--- src/rtl/button_press_solver.sv ---
// Minimum-press solver: captures one line's target and button masks, walks all
// button subsets in Gray-code order, and sums the per-line minima over the file.
module button_press_solver #(
   parameter int MAX_WIRING_WIDTH = 16,
   parameter int MAX_BUTTONS      = 16,
   parameter int RESULT_WIDTH     = 32
) (
   input  logic                        clk,
   input  logic                        rst_n,
   input  logic                        end_of_file,
   input  logic                        end_of_line,
   input  logic                        wiring_valid,
   input  logic [MAX_WIRING_WIDTH-1:0] wiring_data,
   output logic                        busy,
   output logic                        result_valid,
   output logic [RESULT_WIDTH-1:0]     result_data,
   output logic                        overflow_error,
   output logic                        unsolvable_error
);

   localparam int CW = $clog2(MAX_BUTTONS + 1);
   // Pop-count width leaves all-ones strictly above any real press count.
   localparam int PW = $clog2(MAX_BUTTONS + 2);
   localparam int IW = (MAX_BUTTONS > 1) ? $clog2(MAX_BUTTONS) : 1;
   localparam int KW = MAX_BUTTONS + 1;
   localparam logic [PW-1:0] INF = {PW{1'b1}};

   typedef enum logic [1:0] {
      IDLE   = 2'd0,
      SEARCH = 2'd1,
      ACCUM  = 2'd2
   } state_t;

   function automatic logic [IW-1:0] trailing_zeros(input logic [MAX_BUTTONS-1:0] v);
      trailing_zeros = '0;
      for (int i = MAX_BUTTONS - 1; i >= 0; i--) begin
         if (v[i]) begin
            trailing_zeros = IW'(i);
         end
      end
   endfunction

   logic [MAX_WIRING_WIDTH-1:0] cap_target_r;
   logic [MAX_WIRING_WIDTH-1:0] cap_btn_r [MAX_BUTTONS];
   logic [CW-1:0]               cap_cnt_r;
   logic                        cap_has_r;
   logic                        eof_d_r;

   logic [MAX_WIRING_WIDTH-1:0] nxt_target_s;
   logic [MAX_WIRING_WIDTH-1:0] nxt_btn_s [MAX_BUTTONS];
   logic [CW-1:0]               nxt_cnt_s;
   logic                        nxt_has_s;
   logic                        btn_ovf_s;
   logic                        vld_s;
   logic                        eol_s;
   logic                        eof_rise_s;
   logic                        close_s;

   state_t                      state_r;
   logic [MAX_WIRING_WIDTH-1:0] sol_target_r;
   logic [MAX_WIRING_WIDTH-1:0] sol_btn_r [MAX_BUTTONS];
   logic [CW-1:0]               sol_cnt_r;
   logic [MAX_WIRING_WIDTH-1:0] acc_r;
   logic [MAX_BUTTONS-1:0]      gray_r;
   logic [MAX_BUTTONS-1:0]      k_r;
   logic [PW-1:0]               pop_r;
   logic [PW-1:0]               best_r;
   logic [RESULT_WIDTH-1:0]     total_r;
   logic                        result_valid_r;
   logic [RESULT_WIDTH-1:0]     result_data_r;
   logic                        overflow_r;
   logic                        unsolvable_r;

   logic [IW-1:0]               j_s;
   logic [MAX_WIRING_WIDTH-1:0] acc_n_s;
   logic [MAX_BUTTONS-1:0]      gray_n_s;
   logic [PW-1:0]               pop_n_s;
   logic [KW-1:0]               span_s;
   logic                        last_s;

   assign vld_s      = wiring_valid & ~result_valid_r;
   assign eol_s      = end_of_line & ~result_valid_r;
   assign eof_rise_s = end_of_file & ~eof_d_r;

   // Capture contents including this cycle's valid, so a same-cycle valid joins the closing line.
   always_comb begin
      nxt_target_s = cap_target_r;
      nxt_btn_s    = cap_btn_r;
      nxt_cnt_s    = cap_cnt_r;
      nxt_has_s    = cap_has_r;
      btn_ovf_s    = 1'b0;
      if (vld_s) begin
         if (!cap_has_r) begin
            nxt_target_s = wiring_data;
            nxt_has_s    = 1'b1;
            nxt_cnt_s    = '0;
         end else if (cap_cnt_r < CW'(MAX_BUTTONS)) begin
            nxt_btn_s[cap_cnt_r[IW-1:0]] = wiring_data;
            nxt_cnt_s                    = cap_cnt_r + CW'(1);
         end else begin
            btn_ovf_s = 1'b1;
         end
      end else begin
         btn_ovf_s = 1'b0;
      end
      close_s = nxt_has_s & (eol_s | eof_rise_s);
   end

   // One Gray-code step: flip bit j of the subset, update XOR and press count.
   always_comb begin
      j_s      = trailing_zeros(k_r);
      acc_n_s  = acc_r ^ sol_btn_r[j_s];
      gray_n_s = gray_r ^ (MAX_BUTTONS'(1) << j_s);
      if (gray_n_s[j_s]) begin
         pop_n_s = pop_r + PW'(1);
      end else begin
         pop_n_s = pop_r - PW'(1);
      end
      span_s = (KW'(1) << sol_cnt_r) - KW'(1);
      last_s = (k_r == span_s[MAX_BUTTONS-1:0]);
   end

   // Capture bank register, cleared whenever its line closes.
   always_ff @(posedge clk) begin
      if (!rst_n) begin
         cap_target_r <= '0;
         cap_cnt_r    <= '0;
         cap_has_r    <= 1'b0;
         eof_d_r      <= 1'b0;
         for (int i = 0; i < MAX_BUTTONS; i++) begin
            cap_btn_r[i] <= '0;
         end
      end else begin
         eof_d_r <= end_of_file;
         if (close_s) begin
            cap_has_r <= 1'b0;
            cap_cnt_r <= '0;
         end else begin
            cap_target_r <= nxt_target_s;
            cap_btn_r    <= nxt_btn_s;
            cap_cnt_r    <= nxt_cnt_s;
            cap_has_r    <= nxt_has_s;
         end
      end
   end

   // Solve FSM: hand-off, subset search, accumulation and completion.
   always_ff @(posedge clk) begin
      if (!rst_n) begin
         state_r        <= IDLE;
         sol_target_r   <= '0;
         sol_cnt_r      <= '0;
         acc_r          <= '0;
         gray_r         <= '0;
         k_r            <= '0;
         pop_r          <= '0;
         best_r         <= '0;
         total_r        <= '0;
         result_valid_r <= 1'b0;
         result_data_r  <= '0;
         overflow_r     <= 1'b0;
         unsolvable_r   <= 1'b0;
         for (int i = 0; i < MAX_BUTTONS; i++) begin
            sol_btn_r[i] <= '0;
         end
      end else begin
         if (btn_ovf_s) begin
            overflow_r <= 1'b1;
         end
         case (state_r)
            IDLE: begin
               if (close_s) begin
                  sol_target_r <= nxt_target_s;
                  sol_btn_r    <= nxt_btn_s;
                  sol_cnt_r    <= nxt_cnt_s;
                  acc_r        <= '0;
                  gray_r       <= '0;
                  pop_r        <= '0;
                  k_r          <= MAX_BUTTONS'(1);
                  best_r       <= (nxt_target_s == '0) ? PW'(0) : INF;
                  state_r      <= (nxt_cnt_s == '0) ? ACCUM : SEARCH;
               end else if (end_of_file && !nxt_has_s && !result_valid_r) begin
                  result_valid_r <= 1'b1;
                  result_data_r  <= total_r;
               end
            end
            SEARCH: begin
               if (close_s) begin
                  overflow_r <= 1'b1;
               end
               acc_r  <= acc_n_s;
               gray_r <= gray_n_s;
               pop_r  <= pop_n_s;
               k_r    <= k_r + MAX_BUTTONS'(1);
               if (acc_n_s == sol_target_r && pop_n_s < best_r) begin
                  best_r <= pop_n_s;
               end
               if (last_s) begin
                  state_r <= ACCUM;
               end
            end
            ACCUM: begin
               if (close_s) begin
                  overflow_r <= 1'b1;
               end
               if (best_r == INF) begin
                  unsolvable_r <= 1'b1;
               end else begin
                  total_r <= total_r + RESULT_WIDTH'(best_r);
               end
               state_r <= IDLE;
            end
            default: begin
               state_r <= IDLE;
            end
         endcase
      end
   end

   assign busy             = (state_r != IDLE);
   assign result_valid     = result_valid_r;
   assign result_data      = result_data_r;
   assign overflow_error   = overflow_r;
   assign unsolvable_error = unsolvable_r;

endmodule

--- config.mk ---
export PLATFORM = ihp-sg13g2
export DESIGN_NAME = button_press_solver
export DESIGN_NICKNAME = d
export VERILOG_FILES = /design/src/rtl/button_press_solver.sv
export SDC_FILE = /design/constraint.sdc
export NUM_CORES = 1
export LEC_CHECK = 0
export ABC_AREA = 1
export BUFFER_PORTS_ARGS = -buffer_cell sg13g2_buf_2
export CAP_MARGIN = 20
export CELL_PAD_IN_SITES_DETAIL_PLACEMENT = 2
export CELL_PAD_IN_SITES_GLOBAL_PLACEMENT = 2
export CORE_UTILIZATION = 45
export CTS_CLUSTER_SIZE = 8
export DETAILED_ROUTE_END_ITERATION = 12
export PLACE_DENSITY = 0.85
export SLEW_MARGIN = 20
export SYNTH_ARGS = -nofsm -noshare
export SYNTH_HDL_FRONTEND = slang
export SYNTH_SLANG_ARGS = --single-unit
export TNS_END_PERCENT = 50
--- constraint.sdc ---
create_clock -name clk -period 4.8 [get_ports clk]
set_clock_uncertainty 0.2 [all_clocks]
set_input_delay 0.24 -clock clk [delete_from_list [all_inputs] [get_ports clk]]
set_output_delay 0.24 -clock clk [all_outputs]
set_load 0.005 [all_outputs]
==> impl_metrics.yaml, run 1 <==
outcome:
  status: "complete, but fails checks"
  violations: "max-fanout violations"
sta:
  setup_ws_ns: 0.593
  rsz0062_at_grt: "false"
  relSlewSlack: 0.371
  slew_viol_final: 0
  tightest_slew_ns: 1.58
  fin_crit_sh: 0.877
  max_freq_mhz: 238
  drv_fanout: 1
  fin_crit_ns: 4.21
  finalHoldViolCount: 0
  setup_tns_ns: 0
  setup_viol: 0
setup_path:
  crit_type: "reg -> reg"
  r2r_setup_slack_ns: 0.59
  cp_max_fo: 8
  critPathMaxStageDelay_ns: 0.71
  worstPathRequired_ns: 4.84
  path_common_cell: "nand2_1"
  slowest_stage: "a21oi_1"
  start_kind: "register"
  timing.rr.start: "k_r[14]$_SDFFE_PN0P_"
  cp-end-kind: "register"
  crit_arrival_ns: 4.24
  timing.rr.end: "best_r[2]$_SDFFE_PN0P_"
  ff2ff_path_depth: 39
power:
  p_leak_uw: 4.05
  finalPower_uw: 15000
  ir_worst_vdd_mv: 5.02
  power_density_nw_per_um2: 211
grt:
  grt_pass1_wl_mm: 232
  grt_pass1_vias: 31120
  antenna_found_initial: 1
  grt_max_degree: 17
  grt-ovfl-total: 0
  grtUsageTotal: 0.123
route:
  vias: 29086
  drt.antenna.violating_nets: 0
  routed_wl_mm: 152
  drt-initial-drc-count: 1355
  vias_per_cell: 6.05
  drc_errors: 0
  first_pass_iters: 5
  wl_per_cell_um: 31.7
cts:
  clkTransAtPathRegs_ns: 0.03
  clk_latency_ns: 0.35
  tritoncts: "built"
  clockBufferDepth: 3
  cts.sinks: 683
  cts_resized: 0
  h-tree-depth: 4
  cts-root-buf: "buf_16"
  numCtsBuffers: 103
placement:
  portBuffers: 56
  hpwl_mm: 116
  dp_worst_setup_slack_ns: 0.638
  globalplace.congestion: 0.440
synth:
  synth_top_area_frac: 0.558
  yosysSeqAreaShare: 0.558
  synth_area_um2: 59900
  ys_types: 31
  synth-compound-area-share: 0.204
  avgSynthCellArea_um2: 15.6
  synthXorXnorAreaFrac: 0.0133
  yosysWarnings: 1
  synth_simple_gate_area_share: 0.168
  muxShareOfSynthArea: 0
  yosys.area.top_type: "dfrbpq_1"
  synth_comb_area_leader: "compound AO/OA/AOI/OAI gates"
  ys_ff_latch: 683
  synthCells: 3846
  synth.top_cells.by_area: "dfrbpq_1 56%, o21ai_1 9.9%, a21oi_1 9.1%"
job:
  cap_violations: 0
die:
  die_w_um: 400
  design.core.area_um2: 132000
  die_area_um2: 160000
  tap_cells: 0
  placementRows: 96
  ios: 57
  start_util: 0.453
  fp.dieH_um: 400
hold_path:
  holdPathStages: 2
  holdPathEnd: "result_data[15]$_SDFFE_PN0P_"
  hold_path_class: "reg -> reg"
  hold_start: "result_data[15]$_SDFFE_PN0P_"
final_layout:
  post-route-util: 0.540
  drive_gt1_frac: 0.0447
  final.fill_count: 8276
  syn_to_final_growth_pct: 19.1
  antennaDiodeCount: 0
  fin_nets: 4817
## cells by family (layout without fill, tap and decap cells)
group	after synthesis	count (layout)
compound gates	1332	1332
xor+xnor	55	55
buf+inv	496	773
flops	683	683
other cells	1	683
simple gates	1279	1279
## worst max-delay path: cells and delay by family (launching register included)
| family | cells | cell delay (ns) |
|---|---|---|
| AND/OR/NAND/NOR | 33 | 2.28 |
| AO/OA/AOI/OAI | 2 | 0.81 |
| XOR/XNOR | 1 | 0.13 |
| flip-flops | 1 | 0.19 |
| buffers and inverters | 3 | 0.49 |
## stage by stage
step	instances	area, um2	hold slack, ns
final	4805	71400	0.0825
after global routing	4805	71400	0.0829
after CTS	4805	71400	0.0449
after detailed placement	4688	66200	0.0784
after global placement	4688	66200	0.0764
after floorplan	4528	64900	0.0679
## state kept, by name, summed over array words and instances (netlist names), 2 cells and up
name	cells
acc_r	16
best_r	5
cap_btn_r	256
cap_cnt_r	5
cap_target_r	16
gray_r	16
k_r	16
pop_r	5
result_data	32
sol_btn_r	256
sol_cnt_r	5
sol_target_r	16
state_r	2
total_r	32
## Yosys cell counts
| cell | count |
|---|---|
| buf_8 | 2 |
| nor3_2 | 3 |
| inv_1 | 156 |
| nand3b_1 | 3 |
| nor2b_1 | 22 |
| and2_1 | 5 |
| a21oi_1 | 602 |
| nand2b_1 | 34 |
| nand2_1 | 635 |
| xor2_1 | 21 |
| nor2b_2 | 6 |
| nand4_1 | 70 |
| buf_2 | 6 |
| tiehi | 1 |
| and2_2 | 1 |
| a221oi_1 | 4 |
| a22oi_1 | 67 |
| and3_1 | 4 |
| xnor2_1 | 34 |
| a21oi_2 | 1 |
| inv_4 | 1 |
| a21o_1 | 5 |
| nand3_1 | 75 |
| nor3_1 | 49 |
| buf_1 | 331 |
| nor2_1 | 346 |
| nand2_2 | 14 |
| nor2_2 | 3 |
| nor4_1 | 9 |
| dfrbpq_1 | 683 |
| o21ai_1 | 653 |
## power breakdown
group	internal [uW]	switching [uW]
registers	8370	196
clock network	3440	1800
logic	361	866
## metal layers
metal | up-vias | wire, um | global-route usage
Metal1 | 14810 | - | -
Metal5 | - | 89 | 0
Metal4 | 5 | 2990 | 0.00105
Metal3 | 375 | 62900 | 0.183
Metal2 | 13896 | 86100 | 0.319
## worst max-delay path by stage
stage                          endpoint  depth (start not counted)                    start  slack (ns)
3_3_place_gp     best_r[2]$_SDFFE_PN0P_                         38     k_r[14]$_SDFFE_PN0P_        0.71
5_1_grt          best_r[3]$_SDFFE_PN0P_                         37     k_r[14]$_SDFFE_PN0P_        0.12
2_1_floorplan  total_r[31]$_SDFFE_PN0P_                         34  total_r[1]$_SDFFE_PN0P_        1.71
4_1_cts          best_r[2]$_SDFFE_PN0P_                         34     k_r[14]$_SDFFE_PN0P_        0.59
3_5_place_dp     best_r[2]$_SDFFE_PN0P_                         34     k_r[14]$_SDFFE_PN0P_        0.64
6_report         best_r[2]$_SDFFE_PN0P_                         39     k_r[14]$_SDFFE_PN0P_        0.59
## cells in the final DEF, fill, tap and decap left out
cell type	n
dfrbpq_1	683
tiehi	683
o21ai_1	653
nand2_1	635
a21oi_1	602
buf_1	427
nor2_1	346
inv_1	156
buf_16	114
nand3_1	75
nand4_1	70
buf_2	68
a22oi_1	67
nor3_1	49
nand2b_1	34
xnor2_1	34
nor2b_1	22
xor2_1	21
nand2_2	14
nor4_1	9
nor2b_2	6
and2_1	5
a21o_1	5
and3_1	4
a221oi_1	4
nand3b_1	3
nor2_2	3
nor3_2	3
dlygate4sd3_1	3
buf_4	3
a21oi_2	1
and2_2	1
inv_4	1
buf_8	1
## area by class of cell
cell class | count | area, um2 | area share
clock buffers | 114 | 5170 | 0.0724
inverters | 157 | 860 | 0.0120
multi-input cells | 2666 | 23100 | 0.324
flip-flops and latches | 683 | 33500 | 0.469
tie cells | 683 | 4960 | 0.0694
repair buffers | 502 | 3830 | 0.0537
## what timing repair did
action / CTS / global route
endpoints found under the hold margin: 6 / 0
setup buffers: 0 / 0
hold buffers: 3 / 0
Power figures use the tool's default switching activity.
==> run 2, diff against run 1 <==
CORE_UTILIZATION = 46   (was 45)
CTS_BUF_LIST = sg13g2_buf_4 sg13g2_buf_8   (was not set)
PLACE_DENSITY = 0.87   (was 0.85)
==> impl_metrics.yaml, run 2 (synthesis results as in run 1) <==
outcome:
  status: "complete, but fails checks"
  violations: "max-fanout violations"
sta:
  setup_viol: 0
  setup_ws_ns: 0.872
  drv_fanout: 1
  fin_crit_ns: 3.93
  slew_viol_final: 0
  finalHoldViolCount: 0
  max_freq_mhz: 255
  setup_tns_ns: 0
  tightest_slew_ns: 0.891
  fin_crit_sh: 0.818
  relSlewSlack: 0.645
  rsz0062_at_grt: "false"
cts:
  postCtsSetupBuffers: 0
  cts_hold_buf: 4
  clockBufferDepth: 3
  clk_latency_ns: 0.40
  cts.sinks: 683
  cts_resized: 0
  tritoncts: "built"
  cts-root-buf: "buf_8"
  h-tree-depth: 4
  clkTransAtPathRegs_ns: 0.03
  numCtsBuffers: 103
grt:
  grt_pass1_vias: 30796
  grt-ovfl-total: 0
  grt_pass1_wl_mm: 229
  antenna_found_initial: 1
  grt_max_degree: 17
  grtUsageTotal: 0.123
setup_path:
  path_common_cell: "nand2_1"
  critPathMaxStageDelay_ns: 0.53
  start_kind: "register"
  cp_max_fo: 7
  crit_type: "reg -> reg"
  crit_arrival_ns: 4.01
  cp-end-kind: "register"
  slowest_stage: "a21oi_1"
  worstPathRequired_ns: 4.89
placement:
  dpl-instance-area_um2: 66100
  hpwl_mm: 116
  globalplace.congestion: 0.473
  portBuffers: 56
  dp_worst_setup_slack_ns: 0.815
die:
  die_area_um2: 157000
  ios: 57
  die_w_um: 396
  placementRows: 95
  tap_cells: 0
  fp.dieH_um: 396
  start_util: 0.463
  design.core.area_um2: 129000
route:
  first_pass_iters: 5
  drc_errors: 0
  routed_wl_mm: 149
  drt.antenna.violating_nets: 0
  vias_per_cell: 6.00
  drt-initial-drc-count: 1537
  wl_per_cell_um: 31.0
  vias: 28857
power:
  p_leak_uw: 3.94
  ir_worst_vdd_mv: 6.38
  power_density_nw_per_um2: 189
final_layout:
  syn_to_final_growth_pct: 14.9
  antennaDiodeCount: 0
  biggestRegsByFlops: "cap_btn_r: 256 flops, sol_btn_r: 256 flops"
  final.fill_count: 8340
  layout_common_cells: "683 x dfrbpq_1, 683 x tiehi, 653 x o21ai_1"
  fin_nets: 4816
  stdcell_area_um2: 68900
  post-route-util: 0.532
  drive_gt1_frac: 0.0422
hold_path:
  hold_path_class: "in -> reg"
job:
  cap_violations: 0
-- run 2: changes by cell type in the layout (fill, tap and decap cells not counted), sizes merged --
cell         before  now
buf             613  611
inv             157  159
dlygate4sd3       3    4
-- run 2: layout make-up --
cell class / count / area [um2] / share of cell area
flip-flops and latches: 683 / 33500 / 0.486
multi-input cells: 2666 / 23100 / 0.336
tie cells: 683 / 4960 / 0.0720
repair buffers: 501 / 3800 / 0.0551
clock buffers: 114 / 2690 / 0.0390
inverters: 157 / 860 / 0.0125
clock inverters: 2 / 10.9 / 0.000158
-- run 2: final timing paths --
| check | from | endpoint | slack, ns | cells after the start |
|---|---|---|---|---|
| max | k_r[14]$_SDFFE_PN0P_ | best_r[3]$_SDFFE_PN0P_ | 0.87 | 36 |
| min | wiring_data[5] | sol_btn_r[69]$_SDFFE_PN0P_ | 0.05 | 5 |
| max reg2reg | k_r[14]$_SDFFE_PN0P_ | best_r[3]$_SDFFE_PN0P_ | 0.87 | 36 |
| min reg2reg | result_data[24]$_SDFFE_PN0P_ | result_data[24]$_SDFFE_PN0P_ | 0.09 | 2 |
-- run 2: routing by layer --
layer	vias up	wire, um	GRT usage
Metal3	422	62300	0.185
Metal1	14836	-	-
Metal2	13599	83500	0.316
Metal4	0	3090	0.00154
Metal5	-	0	0
-- run 2: report_power, final --
group | total [uW] | switching, uW | internal (uW)
combinational | 1210 | 852 | 361
sequential | 8550 | 202 | 8350
clock | 3240 | 1500 | 1750
-- run 2: worst max-delay path, delay by kind of cell, from the launching register on --
kind | cells | cell delay, ns
AND/OR/NAND/NOR | 30 | 2.27
AO/OA/AOI/OAI | 2 | 0.62
buffers and inverters | 4 | 0.55
flip-flops | 1 | 0.19
-- run 2: through the flow --
stage | std cells | hold slack (ns) | total power, uW
4_1_cts | 4806 | 0.00565 | 13000
3_5_place_dp | 4686 | 0.0797 | 9810
5_1_grt | 4806 | 0.0190 | 13400
6_report | 4806 | 0.0524 | 13000
3_3_place_gp | 4686 | 0.0726 | 9750
2_1_floorplan | 4528 | 0.0679 | 9350
==> run 3, diff against run 2 <==
CORE_UTILIZATION = 43   (was 46)
PLACE_DENSITY = 0.82   (was 0.87)
clock period = 4.1 ns   (was 4.8 ns; I/O delays follow)
==> impl_metrics.yaml, run 3 (synthesis results as in run 1) <==
outcome:
  status: "complete, but fails checks"
  violations: "max-fanout violations"
setup_path:
  cp_max_fo: 8
  path_common_cell: "nand2_1"
  cp.depth: 35
  worstPathRequired_ns: 4.17
  crit_arrival_ns: 3.81
  cp_num_buf_inv: 4
  critPathMaxStageDelay_ns: 0.20
  crit_family: "simple AND/OR/NAND/NOR gates"
  crit_type: "reg -> reg"
  cp-end-kind: "register"
  ff2ff_path_depth: 35
  start_kind: "register"
  slowest_stage: "buf_2"
final_layout:
  fin_nets: 4845
  drive_gt1_frac: 0.0517
  syn_to_final_growth_pct: 15.6
  antennaDiodeCount: 0
  final.fill_count: 8958
  layout_common_cells: "683 x dfrbpq_1, 683 x tiehi, 653 x o21ai_1"
  post-route-util: 0.501
  final_cells: 4836
  biggestRegsByFlops: "cap_btn_r: 256 flops, sol_btn_r: 256 flops"
sta:
  finalHoldViolCount: 0
  setup_tns_ns: 0
  fin_crit_ns: 3.74
  max_freq_mhz: 267
  slew_viol_final: 0
  fin_crit_sh: 0.912
  setup_viol: 0
  drv_fanout: 1
  tightest_slew_ns: 0.799
  rsz0062_at_grt: "true"
  setup_ws_ns: 0.359
  relSlewSlack: 0.681
route:
  drc_errors: 0
  wl_per_cell_um: 31.0
  route.metal3.wl_mm: 64.4
  routed_wl_mm: 150
  drt.antenna.violating_nets: 0
  drt-initial-drc-count: 1350
  vias_per_cell: 5.94
  first_pass_iters: 5
  wl_metal4_mm: 2.48
  wl_metal2_mm: 83.0
  vias: 28728
power:
  p_leak_uw: 4.46
  clkPwrFrac: 0.249
  combPwrFrac: 0.095
  power_frac_seq: 0.656
  p_sw_uw: 2990
  intPower_uw: 12200
  power_density_nw_per_um2: 220
  ir_worst_vdd_mv: 6.07
  swShare: 0.196
placement:
  placed_cells: 4708
  dp_worst_setup_slack_ns: 0.220
  hpwl_mm: 116
  portBuffers: 56
  globalplace.congestion: 0.440
cts:
  clockBufferDepth: 3
  clk_latency_ns: 0.39
  numCtsBuffers: 103
  tritoncts: "built"
  cts-root-buf: "buf_8"
  clkTransAtPathRegs_ns: 0.04
  cts.sinks: 683
  h-tree-depth: 4
die:
  fp.dieH_um: 408
  placementRows: 98
  ios: 57
  die_w_um: 408
  die_area_um2: 167000
  design.core.area_um2: 138000
  start_util: 0.434
  tap_cells: 0
hold_path:
  holdPathStages: 5
  hold_path_class: "in -> reg"
grt:
  grtUsageTotal: 0.116
  grt_max_degree: 17
  antenna_found_initial: 1
  grt-ovfl-total: 0
  grt_pass1_wl_mm: 228
  grt_pass1_vias: 30785
job:
  cap_violations: 0
## run 3: cell types whose count changed in the layout (fill, tap and decap cells not counted), sizes merged
cell | before | now
buf | 611 | 639
inv | 159 | 161
## run 3: per-stage QoR
stage,hold WS (ns),instance area [um2],power [uW]
after floorplan,0.0679,64900,10900
after global placement,0.0767,66400,11400
after global routing,0.0140,69300,15700
after detailed placement,0.0818,66400,11500
after CTS,0.00470,69200,15300
final,0.0661,69300,15200
## run 3: worst paths after layout
kind	start	slack, ns	to
setup reg to reg	k_r[14]$_SDFFE_PN0P_	0.36	best_r[3]$_SDFFE_PN0P_
setup / recovery	k_r[14]$_SDFFE_PN0P_	0.36	best_r[3]$_SDFFE_PN0P_
hold / removal	wiring_valid	0.07	overflow_error$_SDFF_PN0_
hold reg to reg	result_data[19]$_SDFFE_PN0P_	0.09	result_data[19]$_SDFFE_PN0P_
## run 3: final cells by class
| class | count | area [um2] | area share |
|---|---|---|---|
| clock buffer | 113 | 2670 | 0.0385 |
| clock inverter | 4 | 23.6 | 0.000340 |
| inverter | 157 | 865 | 0.0125 |
| multi-input combinational | 2666 | 23100 | 0.334 |
| sequential | 683 | 33500 | 0.483 |
| tie | 683 | 4960 | 0.0716 |
| timing repair buffer | 530 | 4170 | 0.0602 |
## run 3: tightest hold or removal path, stage by stage
cell,delay (ns)
buf_2,0.06
nand2_1,0.13
nor3_1,0.09
nor2_1,0.06
a21oi_1,0.06
## run 3: metal layers
metal | part of all wire | track usage | vias to the layer above
Metal1 | - | - | 14891
Metal2 | 0.55 | 0.292 | 13549
Metal3 | 0.43 | 0.180 | 288
Metal4 | 0.017 | 0.00130 | 0
Metal5 | 0 | 0 | -
## run 3: repair_timing
action	in CTS	in global routing
setup buffers	0	7
endpoints found under the hold margin	12	0
gates resized for setup	0	8
endpoints found under the setup margin	0	7
hold buffers	4	0
## run 3: power groups by stage
stage / clock network, uW / logic, uW / registers (uW)
finish: 3790 / 1450 / 10000
global route: 4060 / 1640 / 10000
CTS: 3830 / 1440 / 10000
detailed placement: 0 / 1420 / 10100
global placement: 0 / 1370 / 10100
floorplan: 0 / 941 / 10000
